File: src/rtl/loot_grab_if.sv
// loot_grab_if: claw-side and hit-detection signals of the loot grab controller.
// master drives claw/hit inputs, slave is the controller.
interface loot_grab_if #(parameter int NUM_LOOT = 8);
  localparam int IDW = $clog2(NUM_LOOT);
  logic                startOfFrame;
  logic                start_level;
  logic                hit_raw;
  logic [IDW-1:0]      hit_id;
  logic signed [10:0]  claw_topLeftX;
  logic signed [10:0]  claw_topLeftY;
  logic                claw_returned;
  logic                claw_collision;
  logic [3:0]          move_speed;
  logic                carry_valid;
  logic [IDW-1:0]      carry_id;
  logic signed [10:0]  loot_topLeftX;
  logic signed [10:0]  loot_topLeftY;
  logic [NUM_LOOT-1:0] loot_alive;
  logic                loot_collected;
  logic [9:0]          score_add;
  modport master (
    output startOfFrame, start_level, hit_raw, hit_id, claw_topLeftX, claw_topLeftY, claw_returned,
    input  claw_collision, move_speed, carry_valid, carry_id, loot_topLeftX, loot_topLeftY,
           loot_alive, loot_collected, score_add
  );
  modport slave (
    input  startOfFrame, start_level, hit_raw, hit_id, claw_topLeftX, claw_topLeftY, claw_returned,
    output claw_collision, move_speed, carry_valid, carry_id, loot_topLeftX, loot_topLeftY,
           loot_alive, loot_collected, score_add
  );
endinterface

File: src/rtl/loot_grab_ctrl.sv
// loot_grab_ctrl: latches the hit loot, sets reel-in speed from its class,
// drags it with the claw each frame and awards score when the claw is back.
module loot_grab_ctrl #(
  parameter int                      NUM_LOOT      = 8,
  parameter logic [2*NUM_LOOT-1:0]   LOOT_CLASS    = '0,
  parameter logic [3:0]              DEFAULT_SPEED = 4'd4,
  parameter logic signed [10:0]      OFFSET_X      = 11'sd0,
  parameter logic signed [10:0]      OFFSET_Y      = 11'sd16
) (
  input logic        clk,
  input logic        resetN,
  loot_grab_if.slave lg
);
  localparam int IDW = $clog2(NUM_LOOT);
  localparam logic [3:0] SPEED [4] = '{4'd4, 4'd1, 4'd2, 4'd8};
  localparam logic [9:0] VALUE [4] = '{10'd50, 10'd250, 10'd10, 10'd500};
  typedef enum logic [1:0] {IDLE, LATCH, CARRY, AWARD} state_e;
  state_e              state_q, state_d;
  logic [IDW-1:0]      lid_q, lid_d, cid_q, cid_d;
  logic                cv_q, cv_d, coll_q, coll_d, col_q, col_d;
  logic [3:0]          spd_q, spd_d;
  logic signed [10:0]  lx_q, lx_d, ly_q, ly_d;
  logic [NUM_LOOT-1:0] alive_q, alive_d;
  logic [9:0]          score_q, score_d;
  logic [1:0]          cls;
  logic signed [10:0]  px, py;
  assign cls = LOOT_CLASS[{lid_q, 1'b0} +: 2];
  assign px  = lg.claw_topLeftX + OFFSET_X;
  assign py  = lg.claw_topLeftY + OFFSET_Y;
  always_comb begin
    state_d = state_q;
    lid_d   = lid_q;
    cid_d   = cid_q;
    cv_d    = cv_q;
    coll_d  = coll_q;
    spd_d   = spd_q;
    lx_d    = lx_q;
    ly_d    = ly_q;
    alive_d = alive_q;
    col_d   = 1'b0;
    score_d = '0;
    if (lg.start_level) begin
      state_d = IDLE;
      lid_d   = '0;
      cid_d   = '0;
      cv_d    = 1'b0;
      coll_d  = 1'b0;
      spd_d   = DEFAULT_SPEED;
      lx_d    = '0;
      ly_d    = '0;
      alive_d = '1;
    end else begin
      case (state_q)
        IDLE: if (!lg.claw_returned && lg.hit_raw && alive_q[lg.hit_id]) begin
          lid_d   = lg.hit_id;
          state_d = LATCH;
        end
        // collision and speed are loaded together so the claw never sees a stale speed
        LATCH: begin
          cid_d   = lid_q;
          cv_d    = 1'b1;
          spd_d   = SPEED[cls];
          lx_d    = px;
          ly_d    = py;
          coll_d  = 1'b1;
          state_d = CARRY;
        end
        CARRY: begin
          if (lg.startOfFrame) begin
            coll_d = 1'b0;
            lx_d   = px;
            ly_d   = py;
          end
          if (lg.claw_returned) begin
            col_d          = 1'b1;
            score_d        = VALUE[cls];
            alive_d[lid_q] = 1'b0;
            cv_d           = 1'b0;
            coll_d         = 1'b0;
            spd_d          = DEFAULT_SPEED;
            state_d        = AWARD;
          end
        end
        default: state_d = IDLE;
      endcase
    end
  end
  always_ff @(posedge clk or negedge resetN)
    if (!resetN) begin
      state_q <= IDLE;
      lid_q   <= '0;
      cid_q   <= '0;
      cv_q    <= 1'b0;
      coll_q  <= 1'b0;
      spd_q   <= DEFAULT_SPEED;
      lx_q    <= '0;
      ly_q    <= '0;
      alive_q <= '1;
      col_q   <= 1'b0;
      score_q <= '0;
    end else begin
      state_q <= state_d;
      lid_q   <= lid_d;
      cid_q   <= cid_d;
      cv_q    <= cv_d;
      coll_q  <= coll_d;
      spd_q   <= spd_d;
      lx_q    <= lx_d;
      ly_q    <= ly_d;
      alive_q <= alive_d;
      col_q   <= col_d;
      score_q <= score_d;
    end
  assign lg.claw_collision = coll_q;
  assign lg.move_speed     = spd_q;
  assign lg.carry_valid    = cv_q;
  assign lg.carry_id       = cid_q;
  assign lg.loot_topLeftX  = lx_q;
  assign lg.loot_topLeftY  = ly_q;
  assign lg.loot_alive     = alive_q;
  assign lg.loot_collected = col_q;
  assign lg.score_add      = score_q;
endmodule

File: src/flat_wrapper.sv
// flat-port wrapper written by rule: the top's interface ports become plain ports
module loot_grab_ctrl_flat 
#(
  parameter int                      NUM_LOOT      = 8,
  parameter logic [2*NUM_LOOT-1:0]   LOOT_CLASS    = '0,
  parameter logic [3:0]              DEFAULT_SPEED = 4'd4,
  parameter logic signed [10:0]      OFFSET_X      = 11'sd0,
  parameter logic signed [10:0]      OFFSET_Y      = 11'sd16
)
  (clk, resetN, lg_startOfFrame, lg_start_level, lg_hit_raw, lg_hit_id, lg_claw_topLeftX, lg_claw_topLeftY, lg_claw_returned, lg_claw_collision, lg_move_speed, lg_carry_valid, lg_carry_id, lg_loot_topLeftX, lg_loot_topLeftY, lg_loot_alive, lg_loot_collected, lg_score_add);
  loot_grab_if #(.NUM_LOOT(NUM_LOOT)) lg_i ();
  input logic clk;
  input logic resetN;
  input wire logic [$bits(lg_i.startOfFrame)-1:0] lg_startOfFrame;
  input wire logic [$bits(lg_i.start_level)-1:0] lg_start_level;
  input wire logic [$bits(lg_i.hit_raw)-1:0] lg_hit_raw;
  input wire logic [$bits(lg_i.hit_id)-1:0] lg_hit_id;
  input wire logic [$bits(lg_i.claw_topLeftX)-1:0] lg_claw_topLeftX;
  input wire logic [$bits(lg_i.claw_topLeftY)-1:0] lg_claw_topLeftY;
  input wire logic [$bits(lg_i.claw_returned)-1:0] lg_claw_returned;
  output wire logic [$bits(lg_i.claw_collision)-1:0] lg_claw_collision;
  output wire logic [$bits(lg_i.move_speed)-1:0] lg_move_speed;
  output wire logic [$bits(lg_i.carry_valid)-1:0] lg_carry_valid;
  output wire logic [$bits(lg_i.carry_id)-1:0] lg_carry_id;
  output wire logic [$bits(lg_i.loot_topLeftX)-1:0] lg_loot_topLeftX;
  output wire logic [$bits(lg_i.loot_topLeftY)-1:0] lg_loot_topLeftY;
  output wire logic [$bits(lg_i.loot_alive)-1:0] lg_loot_alive;
  output wire logic [$bits(lg_i.loot_collected)-1:0] lg_loot_collected;
  output wire logic [$bits(lg_i.score_add)-1:0] lg_score_add;
  assign lg_i.startOfFrame = lg_startOfFrame;
  assign lg_i.start_level = lg_start_level;
  assign lg_i.hit_raw = lg_hit_raw;
  assign lg_i.hit_id = lg_hit_id;
  assign lg_i.claw_topLeftX = lg_claw_topLeftX;
  assign lg_i.claw_topLeftY = lg_claw_topLeftY;
  assign lg_i.claw_returned = lg_claw_returned;
  assign lg_claw_collision = lg_i.claw_collision;
  assign lg_move_speed = lg_i.move_speed;
  assign lg_carry_valid = lg_i.carry_valid;
  assign lg_carry_id = lg_i.carry_id;
  assign lg_loot_topLeftX = lg_i.loot_topLeftX;
  assign lg_loot_topLeftY = lg_i.loot_topLeftY;
  assign lg_loot_alive = lg_i.loot_alive;
  assign lg_loot_collected = lg_i.loot_collected;
  assign lg_score_add = lg_i.score_add;
  loot_grab_ctrl #(.NUM_LOOT(NUM_LOOT), .LOOT_CLASS(LOOT_CLASS), .DEFAULT_SPEED(DEFAULT_SPEED), .OFFSET_X(OFFSET_X), .OFFSET_Y(OFFSET_Y)) u_core (.clk(clk), .resetN(resetN), .lg(lg_i));
endmodule
File: config.mk
export PLATFORM = asap7
export DESIGN_NAME = loot_grab_ctrl_flat
export DESIGN_NICKNAME = d
export VERILOG_FILES = /design/src/rtl/loot_grab_if.sv /design/src/rtl/loot_grab_ctrl.sv /design/src/flat_wrapper.sv
export SDC_FILE = /design/constraint.sdc
export NUM_CORES = 1
export LEC_CHECK = 0
export ABC_AREA = 1
export BUFFER_PORTS_ARGS = -buffer_cell BUFx2_ASAP7_75t_R
export CORE_ASPECT_RATIO = 2
export CORE_MARGIN = 1.2
export CORE_UTILIZATION = 50
export CORNER = BC
export CTS_CLUSTER_SIZE = 24
export DETAILED_ROUTE_END_ITERATION = 16
export PLACE_DENSITY_LB_ADDON = 0.25
export SLEW_MARGIN = 10
export SYNTH_ARGS = -nofsm -noshare
export SYNTH_HDL_FRONTEND = slang
export SYNTH_SLANG_ARGS = --single-unit
File: constraint.sdc
# times in ps, capacitances in fF
create_clock -name clk -period 200 [get_ports clk]
set_input_delay 30 -clock clk [delete_from_list [all_inputs] [get_ports clk]]
set_output_delay 30 -clock clk [all_outputs]
set_load 5 [all_outputs]
Word-level counts from Yosys, hierarchy flattened

Index checks and enable logic that the tools add are counted.

Register bits: 55
Input bits: 31
Output and inout port bits: 50
Word-level logic and storage cells: 87

Add/subtract/negate cells: 1
Order comparisons: 4
Equal/unequal tests: 6
Shift operators: 1
Mux-type cells: 44
Bitwise gates (word level): 3
Reduce and logical (&&, ||, !) cells: 17

Operators by type and width:

| operator                                                                     | number |
|---|---|
| 10-bit 2-to-1 mux                                                            | 5 |
| 11-bit 2-to-1 mux                                                            | 4 |
| 11-bit case mux with 2 select lines                                          | 2 |
| 8-bit 2-to-1 mux                                                             | 3 |
| 10-bit binary-select mux with 2-bit select                                   | 1 |
| 4-bit 2-to-1 mux                                                             | 4 |
| 16-bit by 5-bit indexed part select with 2-bit output (first input constant) | 1 |
| 3-bit 2-to-1 mux                                                             | 5 |
| 2-bit AND reduction                                                          | 6 |
| 11-bit by 6-bit adder with 11-bit output (second input constant)             | 1 |
| 1-bit 2-to-1 mux                                                             | 10 |
| 2-bit nonzero test                                                           | 5 |
| 8-bit AND                                                                    | 1 |
| 4-bit binary-select mux with 2-bit select                                    | 1 |
| 3-bit by 4-bit < comparator with 1-bit output (second input constant)        | 2 |
| 8-bit NOT                                                                    | 1 |
| 4-bit case mux with 2 select lines                                           | 1 |
| 2-bit 2-to-1 mux                                                             | 3 |
| 3-bit inequality test (second input constant)                                | 2 |
| 2-bit case mux with 3 select lines                                           | 1 |
| 4-bit inequality test (second input constant)                                | 1 |
| 1-bit case mux with 2 select lines                                           | 2 |
| 1-bit binary-select mux with 3-bit select                                    | 1 |
| 1-bit demux with 3-bit select                                                | 1 |
| other kinds (10)                                                             | 12 |

Logic depth before layout (Yosys ltp)

Gate-level depths: netlist of the first run.

Depth after elaboration: 9
Depth in mapped cells: 8
Depth with buffers taken out: 7

Worst setup path after synthesis of the first run

Ideal clock, no wire load.

Kind: register -> register
From: reg u_core.state_q[1]
To: reg u_core.lx_q[6] (netlist: u_core.lg.loot_topLeftX[6])
Setup time: 14.9 ps
Arrival time: 153.9 ps
Required time: 185.1 ps
Slack: 31.2 ps
Stages on the path, launching flop included: 7
Buffers on the path: 2
Period minus slack after synthesis: 168.8 ps
Cells stage by stage: DFFASRHQNx1 > INVx3 > NOR2x1 > NOR2x1 > BUFx2 > BUFx3 > AO32x1

Word-level cells in the longest chain between the ends: 3
Elaborated cells between the ends (all ways): 7
Classes of those cells: eq/ne (3); mux (2); reduce/logical (2)

Ends and longest elaborated chain:

| element                                                                               | RTL line              | text |
|---|---|---|
| start, declared                                                                       | loot_grab_ctrl.sv:18  | `state_e state_q, state_d;` |
| start signal, assigned                                                                | loot_grab_ctrl.sv:102 | `state_q <= state_d;` |
| 2-bit equality test or 2-bit by 1-bit equality test with 1-bit output (tied branches) | loot_grab_ctrl.sv:53  | `case (state_q)` |
| 11-bit case mux with 2 select lines, or another cell as far along                     | loot_grab_ctrl.sv:53  |  |
| 11-bit 2-to-1 mux or 2-bit AND reduction (tied branches)                              | -                     |  |
| end signal, assigned                                                                  | loot_grab_ctrl.sv:108 | `lx_q <= lx_d;` |
| end, declared                                                                         | loot_grab_ctrl.sv:22  | `logic signed [10:0] lx_q, lx_d, ly_q, ly_d;` |

Parallel ways exist; a longest one is shown, timed or not.
A chain may end at the register's enable or synchronous reset.

Worst setup path after layout of the first run

From: reg u_core.state_q[1]
To: reg u_core.ly_q[10] (netlist: u_core.lg.loot_topLeftY[10])

Word-level cells in the longest chain between the ends: 3
Elaborated cells between the ends (all ways): 7
Classes of those cells: eq/ne (3); mux (2); reduce/logical (2)

Ends and longest elaborated chain:

| element                                                                               | RTL line              | text |
|---|---|---|
| 2-bit equality test or 2-bit by 1-bit equality test with 1-bit output (tied branches) | loot_grab_ctrl.sv:53  |  |
| 11-bit case mux with 2 select lines, or another cell as far along                     | loot_grab_ctrl.sv:53  |  |
| 11-bit 2-to-1 mux or 2-bit AND reduction (tied branches)                              | -                     |  |
| end signal, assigned                                                                  | loot_grab_ctrl.sv:109 | `ly_q <= ly_d;` |
| end, declared                                                                         | loot_grab_ctrl.sv:22  |  |

Parallel ways exist; a longest one is shown, timed or not.

==> reports/summary.txt, run 1 <==
Relative slew slack -> 66.0%
Total leakage power -> 0.0197 uW
Critical path required time -> 230 ps
Clk sink count -> 41
Num CTS Buffers -> 5
Worst hold path class -> in -> async
Crit Path Class -> reg -> reg
Initial DRT Pass Iterations -> 3
Worst setup path start -> u_core.state_q[1]
Syn_area_per_cell -> 0.139 um^2
Initial DRC Count -> 64
WL final -> 712 um
DIE AREA -> 111 um^2
CTS resizes -> 0
Final setup viols -> 0
Worst skew pair latency -> 42 ps
Final HPWL DP -> 575 um
Clock tree buffer depth -> 2
Worst reg2reg path depth -> 6
Critical R2R Launch -> u_core.state_q[1]
Crit share post-route -> 88.5%
Routed len/inst -> 1.63 um
Total Routing Usage GR -> 8.07%
Largest net degree at the start of global routing -> 31
GP Congestion -> 0.520
Crit-path max FO -> 19
Most used cell along the critical path -> NOR2x1
Reg2Reg Setup Slack -> 23 ps
Overflow after GRT -> 0
Final Critical Period -> 177 ps
Synth async-reset ratio -> 100%
Die height -> 13.7 um
Critical Path Slowest Stage Cell -> DFFASRHQNx1
Final Hold Viols -> 0
Worst r2r dst -> u_core.lg.loot_topLeftY[10]
Slowest stage delay, CP -> 63 ps
Critical path arrival -> 207 ps
Layout cell share with drive strength beyond 1 -> 31.8%
End point of the critical path -> u_core.lg.loot_topLeftY[10]
Synth Flop Type -> DFFASRHQNx1
Post-Synthesis Cells -> 232
ANT nets after route -> 0
Max Freq -> 5650 MHz
First-pass GRT wire length -> 1160 um
Buffers on Ports -> 69
Yosys reg bits -> 41
Vias in the first global route -> 2508
Yosys warns -> 1
Setup TNS -> 0 ps
CTS H-tree lvls -> 2
Final Max Slew Viols -> 0
Max Clock Skew -> 2.45 ps
Crit path cell chain -> INVx3 -> NOR2x1 -> NOR2x1 -> BUFx3 -> AND3x1 -> AO21x1
I/O pin count -> 81
Element type at the critical path start -> flop
Final WS setup -> 23.0 ps
Cell Area, Synth -> 32.1 um^2
Pwr/cell area -> 14200 nW/um^2
Synth cell types -> 30
CTS Root Cell -> BUFx4
Final hold slack -> 0.788 ps
Post-route DRC violation count -> 0
Row cnt -> 41
RSZ-0062 raised after global routing -> no
Final nets -> 385
CTS tree -> built
Max-Cap Viols -> 0
Seq/Total Area, Yosys -> 48.4%
Antenna Cells -> 0
Initial Utilization -> 51.7%
CP endpoint kind -> flop
Layout-stage area growth over the synthesis result -> 31.4%
Clk slew on worst S/H paths -> 19 ps
DP Worst Slack -> 27.5 ps
Vias -> 2470
Die width -> 8.07 um
Vias per cell -> 5.65
Status -> complete, no violations
Core Footprint -> 62.2 um^2
Peak supply drop -> 0.00869 V
Worst Tran Pin Value -> 109 ps
## metrics by stage
| step | instance area, um^2 | power, uW | utilization (%) | cells |
|---|---|---|---|---|
| 2_1_floorplan | 34.3 | 364 | - | 282 |
| 3_3_place_gp | 40.3 | 403 | 64.9 | 415 |
| 3_5_place_dp | 40.3 | 405 | 64.9 | 415 |
| 4_1_cts | 42.2 | 601 | 67.9 | 437 |
| 5_1_grt | 42.2 | 617 | 67.9 | 437 |
| 6_report | 42.2 | 599 | 67.9 | 437 |
## metal layers
layer  up-vias  wire length, um  global-route usage, %
M1         936                -                      -
M2        1299              187                   12.9
M3         180              405                   18.8
M4          55               68                   3.32
M5           0               50                   4.04
M6           0                0                      0
M7           -                0                      0
## how the worst min path moves through the flow
| stage | startpoint | end | slack, ps | cells after the start |
|---|---|---|---|---|
| finish | resetN | u_core.lg.loot_topLeftY[8] | 0.8 | 1 |
| global route | lg_claw_returned | u_core.lg.score_add[4] | 1 | 2 |
| CTS | lg_claw_returned | u_core.lg.score_add[4] | 1 | 2 |
| detailed placement | u_core.lg.loot_topLeftY[4] | u_core.lg.loot_topLeftY[4] | 40 | 1 |
| global placement | u_core.lg.loot_topLeftY[4] | u_core.lg.loot_topLeftY[4] | 40 | 1 |
| floorplan | resetN | u_core.lg.loot_alive[0] | 4 | 0 |
## layout by cell type, fill, tap and decap left out, types with 2 or more instances in the layout
master,n
AND2x2,4
AND2x4,2
AND3x1,11
AO21x1,13
AO22x1,2
AO32x1,17
AOI21x1,8
AOI22x1,4
BUFx2,83
BUFx3,5
BUFx4,5
DFFASRHQNx1,41
INVx1,48
INVx2,2
INVx3,4
NAND2x1,6
NAND3x1,4
NOR2x1,16
OAI21x1,13
OR4x1,4
TIEHIx1,42
TIELOx1,10
XOR2x2,3
## area by class of cell
type	instances	area, um^2
Tie cell	52	2.27
Sequential cell	41	15.5
Clock inverter	2	0.160
Clock buffer	6	0.685
Multi-Input combinational cell	113	12.2
Tap cell	82	2.39
Timing Repair Buffer	88	6.49
Fill cell	381	20.0
Inverter	53	2.43
## worst max-delay path, delay by kind of cell, from the launching register on
kind	cells	cell delay, ps
flip-flops	1	63
buffers and inverters	2	37
AND/OR/NAND/NOR	3	51
AO/OA/AOI/OAI	1	11
## power breakdown
group          internal (uW)  switching (uW)  leakage (uW)  total (uW)
Combinational           59.9             111        0.0146         171
Clock                   88.2             105      0.000647         194
Sequential               225            9.60       0.00443         234
## flip-flops by register name, indices dropped and copies added, names as in the netlist
signal,cells
u_core.state_q,2
u_core.lg.loot_alive,8
u_core.lg.carry_id,3
u_core.lid_q,3
u_core.lg.loot_topLeftY,11
u_core.lg.score_add,1
u_core.lg.claw_collision,1
u_core.lg.carry_valid,1
u_core.lg.loot_topLeftX,11
## logic make-up after synthesis
| family | after synthesis | share of synthesized area (%) |
|---|---|---|
| other | 2 | 0.272 |
| XOR/XNOR | 3 | 1.50 |
| AND/OR/NAND/NOR | 49 | 15.0 |
| AO/OA/AOI/OAI | 61 | 21.6 |
| buffers and inverters | 76 | 13.3 |
| flip-flops | 41 | 48.4 |
## repair_timing
| item | CTS | global route |
|---|---|---|
| setup buffers | 0 | 0 |
| endpoints found under the hold margin | 14 | 0 |
| hold buffers | 14 | 0 |
## synthesized netlist by cell type, types with 2 or more instances
library cell | count | share of area (%)
INVx1 | 48 | 6.5
DFFASRHQNx1 | 41 | 48
BUFx2 | 18 | 4.1
AO32x1 | 17 | 6.2
NOR2x1 | 16 | 4.4
AO21x1 | 13 | 3.5
OAI21x1 | 13 | 4.7
AND3x1 | 11 | 3.0
AOI21x1 | 8 | 2.9
NAND2x1 | 6 | 1.6
AND2x2 | 4 | 1.1
AOI22x1 | 4 | 1.8
NAND3x1 | 4 | 2.0
OR4x1 | 4 | 1.3
BUFx3 | 3 | 0.82
INVx3 | 3 | 0.68
XOR2x2 | 3 | 1.5
AND2x4 | 2 | 0.91
AO22x1 | 2 | 0.82
INVx2 | 2 | 0.36
Note: power is estimated with default switching activity, not from simulation.
==> run 2: changes to the inputs <==
- ABC_AREA: 1 -> not set
- CORE_UTILIZATION: 50 -> 51
==> run 2 against run 1 <==
  * Hold slack better by 3.4 ps
  * First-iteration DRC count is 41% lower
  * Core utilization is 1.8 points higher
  * Sequential power hardly changed
  * Routed wire length is 14% lower
==> reports/summary.txt, run 2 <==
M2 WL -> 191 um
Row cnt -> 40
Initial Utilization -> 52.6%
Fin util -> 69.7%
Synth Flop Type -> DFFASRHQNx1
CTS Root Cell -> BUFx4
Worst reg2reg path depth -> 5
Die height -> 13.4 um
Vias in the first global route -> 2224
Multi-input gate area -> 11.2 um^2
Max Clock Skew -> 2.22 ps
Routed len/inst -> 1.45 um
Final Critical Period -> 185 ps
I/O pin count -> 81
GP Congestion -> 0.476
Non-filler cells, final -> 422
Dpl cells -> 400
First-pass GRT wire length -> 999 um
Register area -> 15.5 um^2
RSZ-0062 raised after global routing -> no
Element type at the critical path start -> flop
Worst r2r dst -> u_core.lg.loot_topLeftX[9]
CP endpoint kind -> flop
Cell Area, Synth -> 30.7 um^2
Pwr/cell area -> 14100 nW/um^2
Buffers on Ports -> 69
Most common library cell in the layout ignoring fill and taps -> BUFx2
Crit-path max FO -> 17
WL final -> 612 um
Final HPWL DP -> 489 um
Peak supply drop -> 0.0111 V
Layout-stage area growth over the synthesis result -> 32.6%
Most frequent cells in the layout -> BUFx2 (83), INVx1 (45), TIEHIx1 (42)
Seq/Total Area, Yosys -> 50.7%
CTS tree -> built
Worst skew pair latency -> 42 ps
DIE AREA -> 105 um^2
Critical path required time -> 229 ps
Largest net degree at the start of global routing -> 31
Synth area leader -> DFFASRHQNx1
Layout cell share with drive strength beyond 1 -> 41.5%
Reg2Reg Setup Slack -> 15 ps
Total Routing Usage GR -> 7.39%
Max-Cap Viols -> 0
Cell with the most instances after synthesis -> INVx1
Clock tree buffer depth -> 2
M3 wire length -> 298 um
Total leakage power -> 0.0196 uW
Antenna Cells -> 0
Synth async-reset ratio -> 100%
Top cell type's share of synthesized area -> 50.7%
Clk slew on worst S/H paths -> 19 ps
Post-Synthesis Cells -> 219
Commonest cells post-synth -> INVx1 (45), DFFASRHQNx1 (41), BUFx2 (20), AO22x1 (18), AND2x2 (15)
Worst Tran Pin Value -> 103 ps
Syn_area_per_cell -> 0.140 um^2
Post-route DRC violation count -> 0
Initial DRT Pass Iterations -> 2
Die width -> 7.88 um
Worst hold path class -> in -> async
Clk sink count -> 41
Crit Path Class -> reg -> reg
Vias -> 2285
Final Max Slew Viols -> 0
ANT nets after route -> 0
Final setup viols -> 0
Yosys warns -> 1
Crit share post-route -> 92.6%
Synth cell types -> 24
Relative slew slack -> 67.7%
Core Footprint -> 58.3 um^2
Vias per cell -> 5.41
Final WS setup -> 14.9 ps
Setup TNS -> 0 ps
Critical R2R Launch -> u_core.state_q[1]
DP Worst Slack -> 18.1 ps
CTS H-tree lvls -> 2
Final Hold Viols -> 0
Critical path arrival -> 214 ps
Final hold slack -> 4.20 ps
Num CTS Buffers -> 5
Ranking of synthesized cells by area -> DFFASRHQNx1 (51%), AO22x1 (7.7%), INVx1 (6.4%), BUFx2 (4.8%), AND2x2 (4.3%)
Final nets -> 372
Fill cells -> 299
Status -> complete, no violations
Initial DRC Count -> 38
Max Freq -> 5400 MHz
Overflow after GRT -> 0
Routed wl M4 -> 79 um
Yosys reg bits -> 41
run 2: cell count changes in the layout (fill, tap and decap cells not counted), sizes merged, moves of 7 or more:
cell   change
AO22      +16
AO32      -16
OR3       +12
AND2       +9
OA211      +9
OAI21      -9
AND3       -8
AOI21      -8
NOR2       -7
OA21       +7
run 2: logic make-up (layout without fill, tap and decap cells):
group / count (synthesis) / in the layout / synth area share, %
compound gates: 53 / 53 / 19.8
xor+xnor: 6 / 6 / 3.14
buf+inv: 69 / 142 / 12.4
flops: 41 / 41 / 50.7
other cells: 2 / 52 / 0.285
simple gates: 48 / 48 / 13.7
run 2: where the power goes:
group / total [uW] / switching, uW / internal, uW
logic: 159 / 95.6 / 63.2
clock network: 178 / 109 / 69.5
registers: 234 / 9.33 / 225
total: 572 / 214 / 358
run 2: stage by stage:
stage	instance area, um^2	power (uW)
6_report	40.7	572
5_1_grt	40.7	591
4_1_cts	40.7	574
3_5_place_dp	38.9	393
3_3_place_gp	38.9	391
2_1_floorplan	32.9	353
run 2: layer usage:
metal,track usage [%],share of wire (%)
M7,0,0
M6,0,0
M2,14.7,31
M5,3.75,7.0
M3,14.5,49
M4,3.48,13
run 2: area by class of cell:
type	instances	share of cell area [%]
tie	52	5.59
clock inverter	3	0.610
sequential	41	38.2
multi-input combinational	107	27.6
clock buffer	5	1.25
tap	80	5.74
timing repair buffer	88	16.0
inverter	46	4.98
run 2: repair_timing:
item | 4_1_cts | 5_1_grt
gates resized for setup | 0 | 0
setup buffers | 0 | 0
hold endpoints to repair | 14 | 0
hold buffers | 14 | 0
run 2: how the worst max path moves through the flow:
| stage | startpoint | to | slack, ps | cells after the start |
|---|---|---|---|---|
| 2_1_floorplan | u_core.state_q[1] | u_core.lg.loot_topLeftX[10] | 33 | 5 |
| 5_1_grt | u_core.state_q[1] | u_core.lg.loot_topLeftX[9] | 8 | 5 |
| 3_3_place_gp | u_core.state_q[1] | u_core.lg.claw_collision | 23 | 5 |
| 4_1_cts | u_core.state_q[1] | u_core.lg.loot_topLeftX[9] | 15 | 5 |
| 6_report | u_core.state_q[1] | u_core.lg.loot_topLeftX[9] | 15 | 5 |
| 3_5_place_dp | u_core.state_q[1] | u_core.lg.loot_topLeftX[9] | 18 | 5 |
run 2: worst max-delay path, cell delays in order (launching register included):
cell	delay, ps
DFFASRHQNx1	52
AO21x1	20
OA21x2	19
NOR2x1	35
BUFx3	25
AO22x1	19
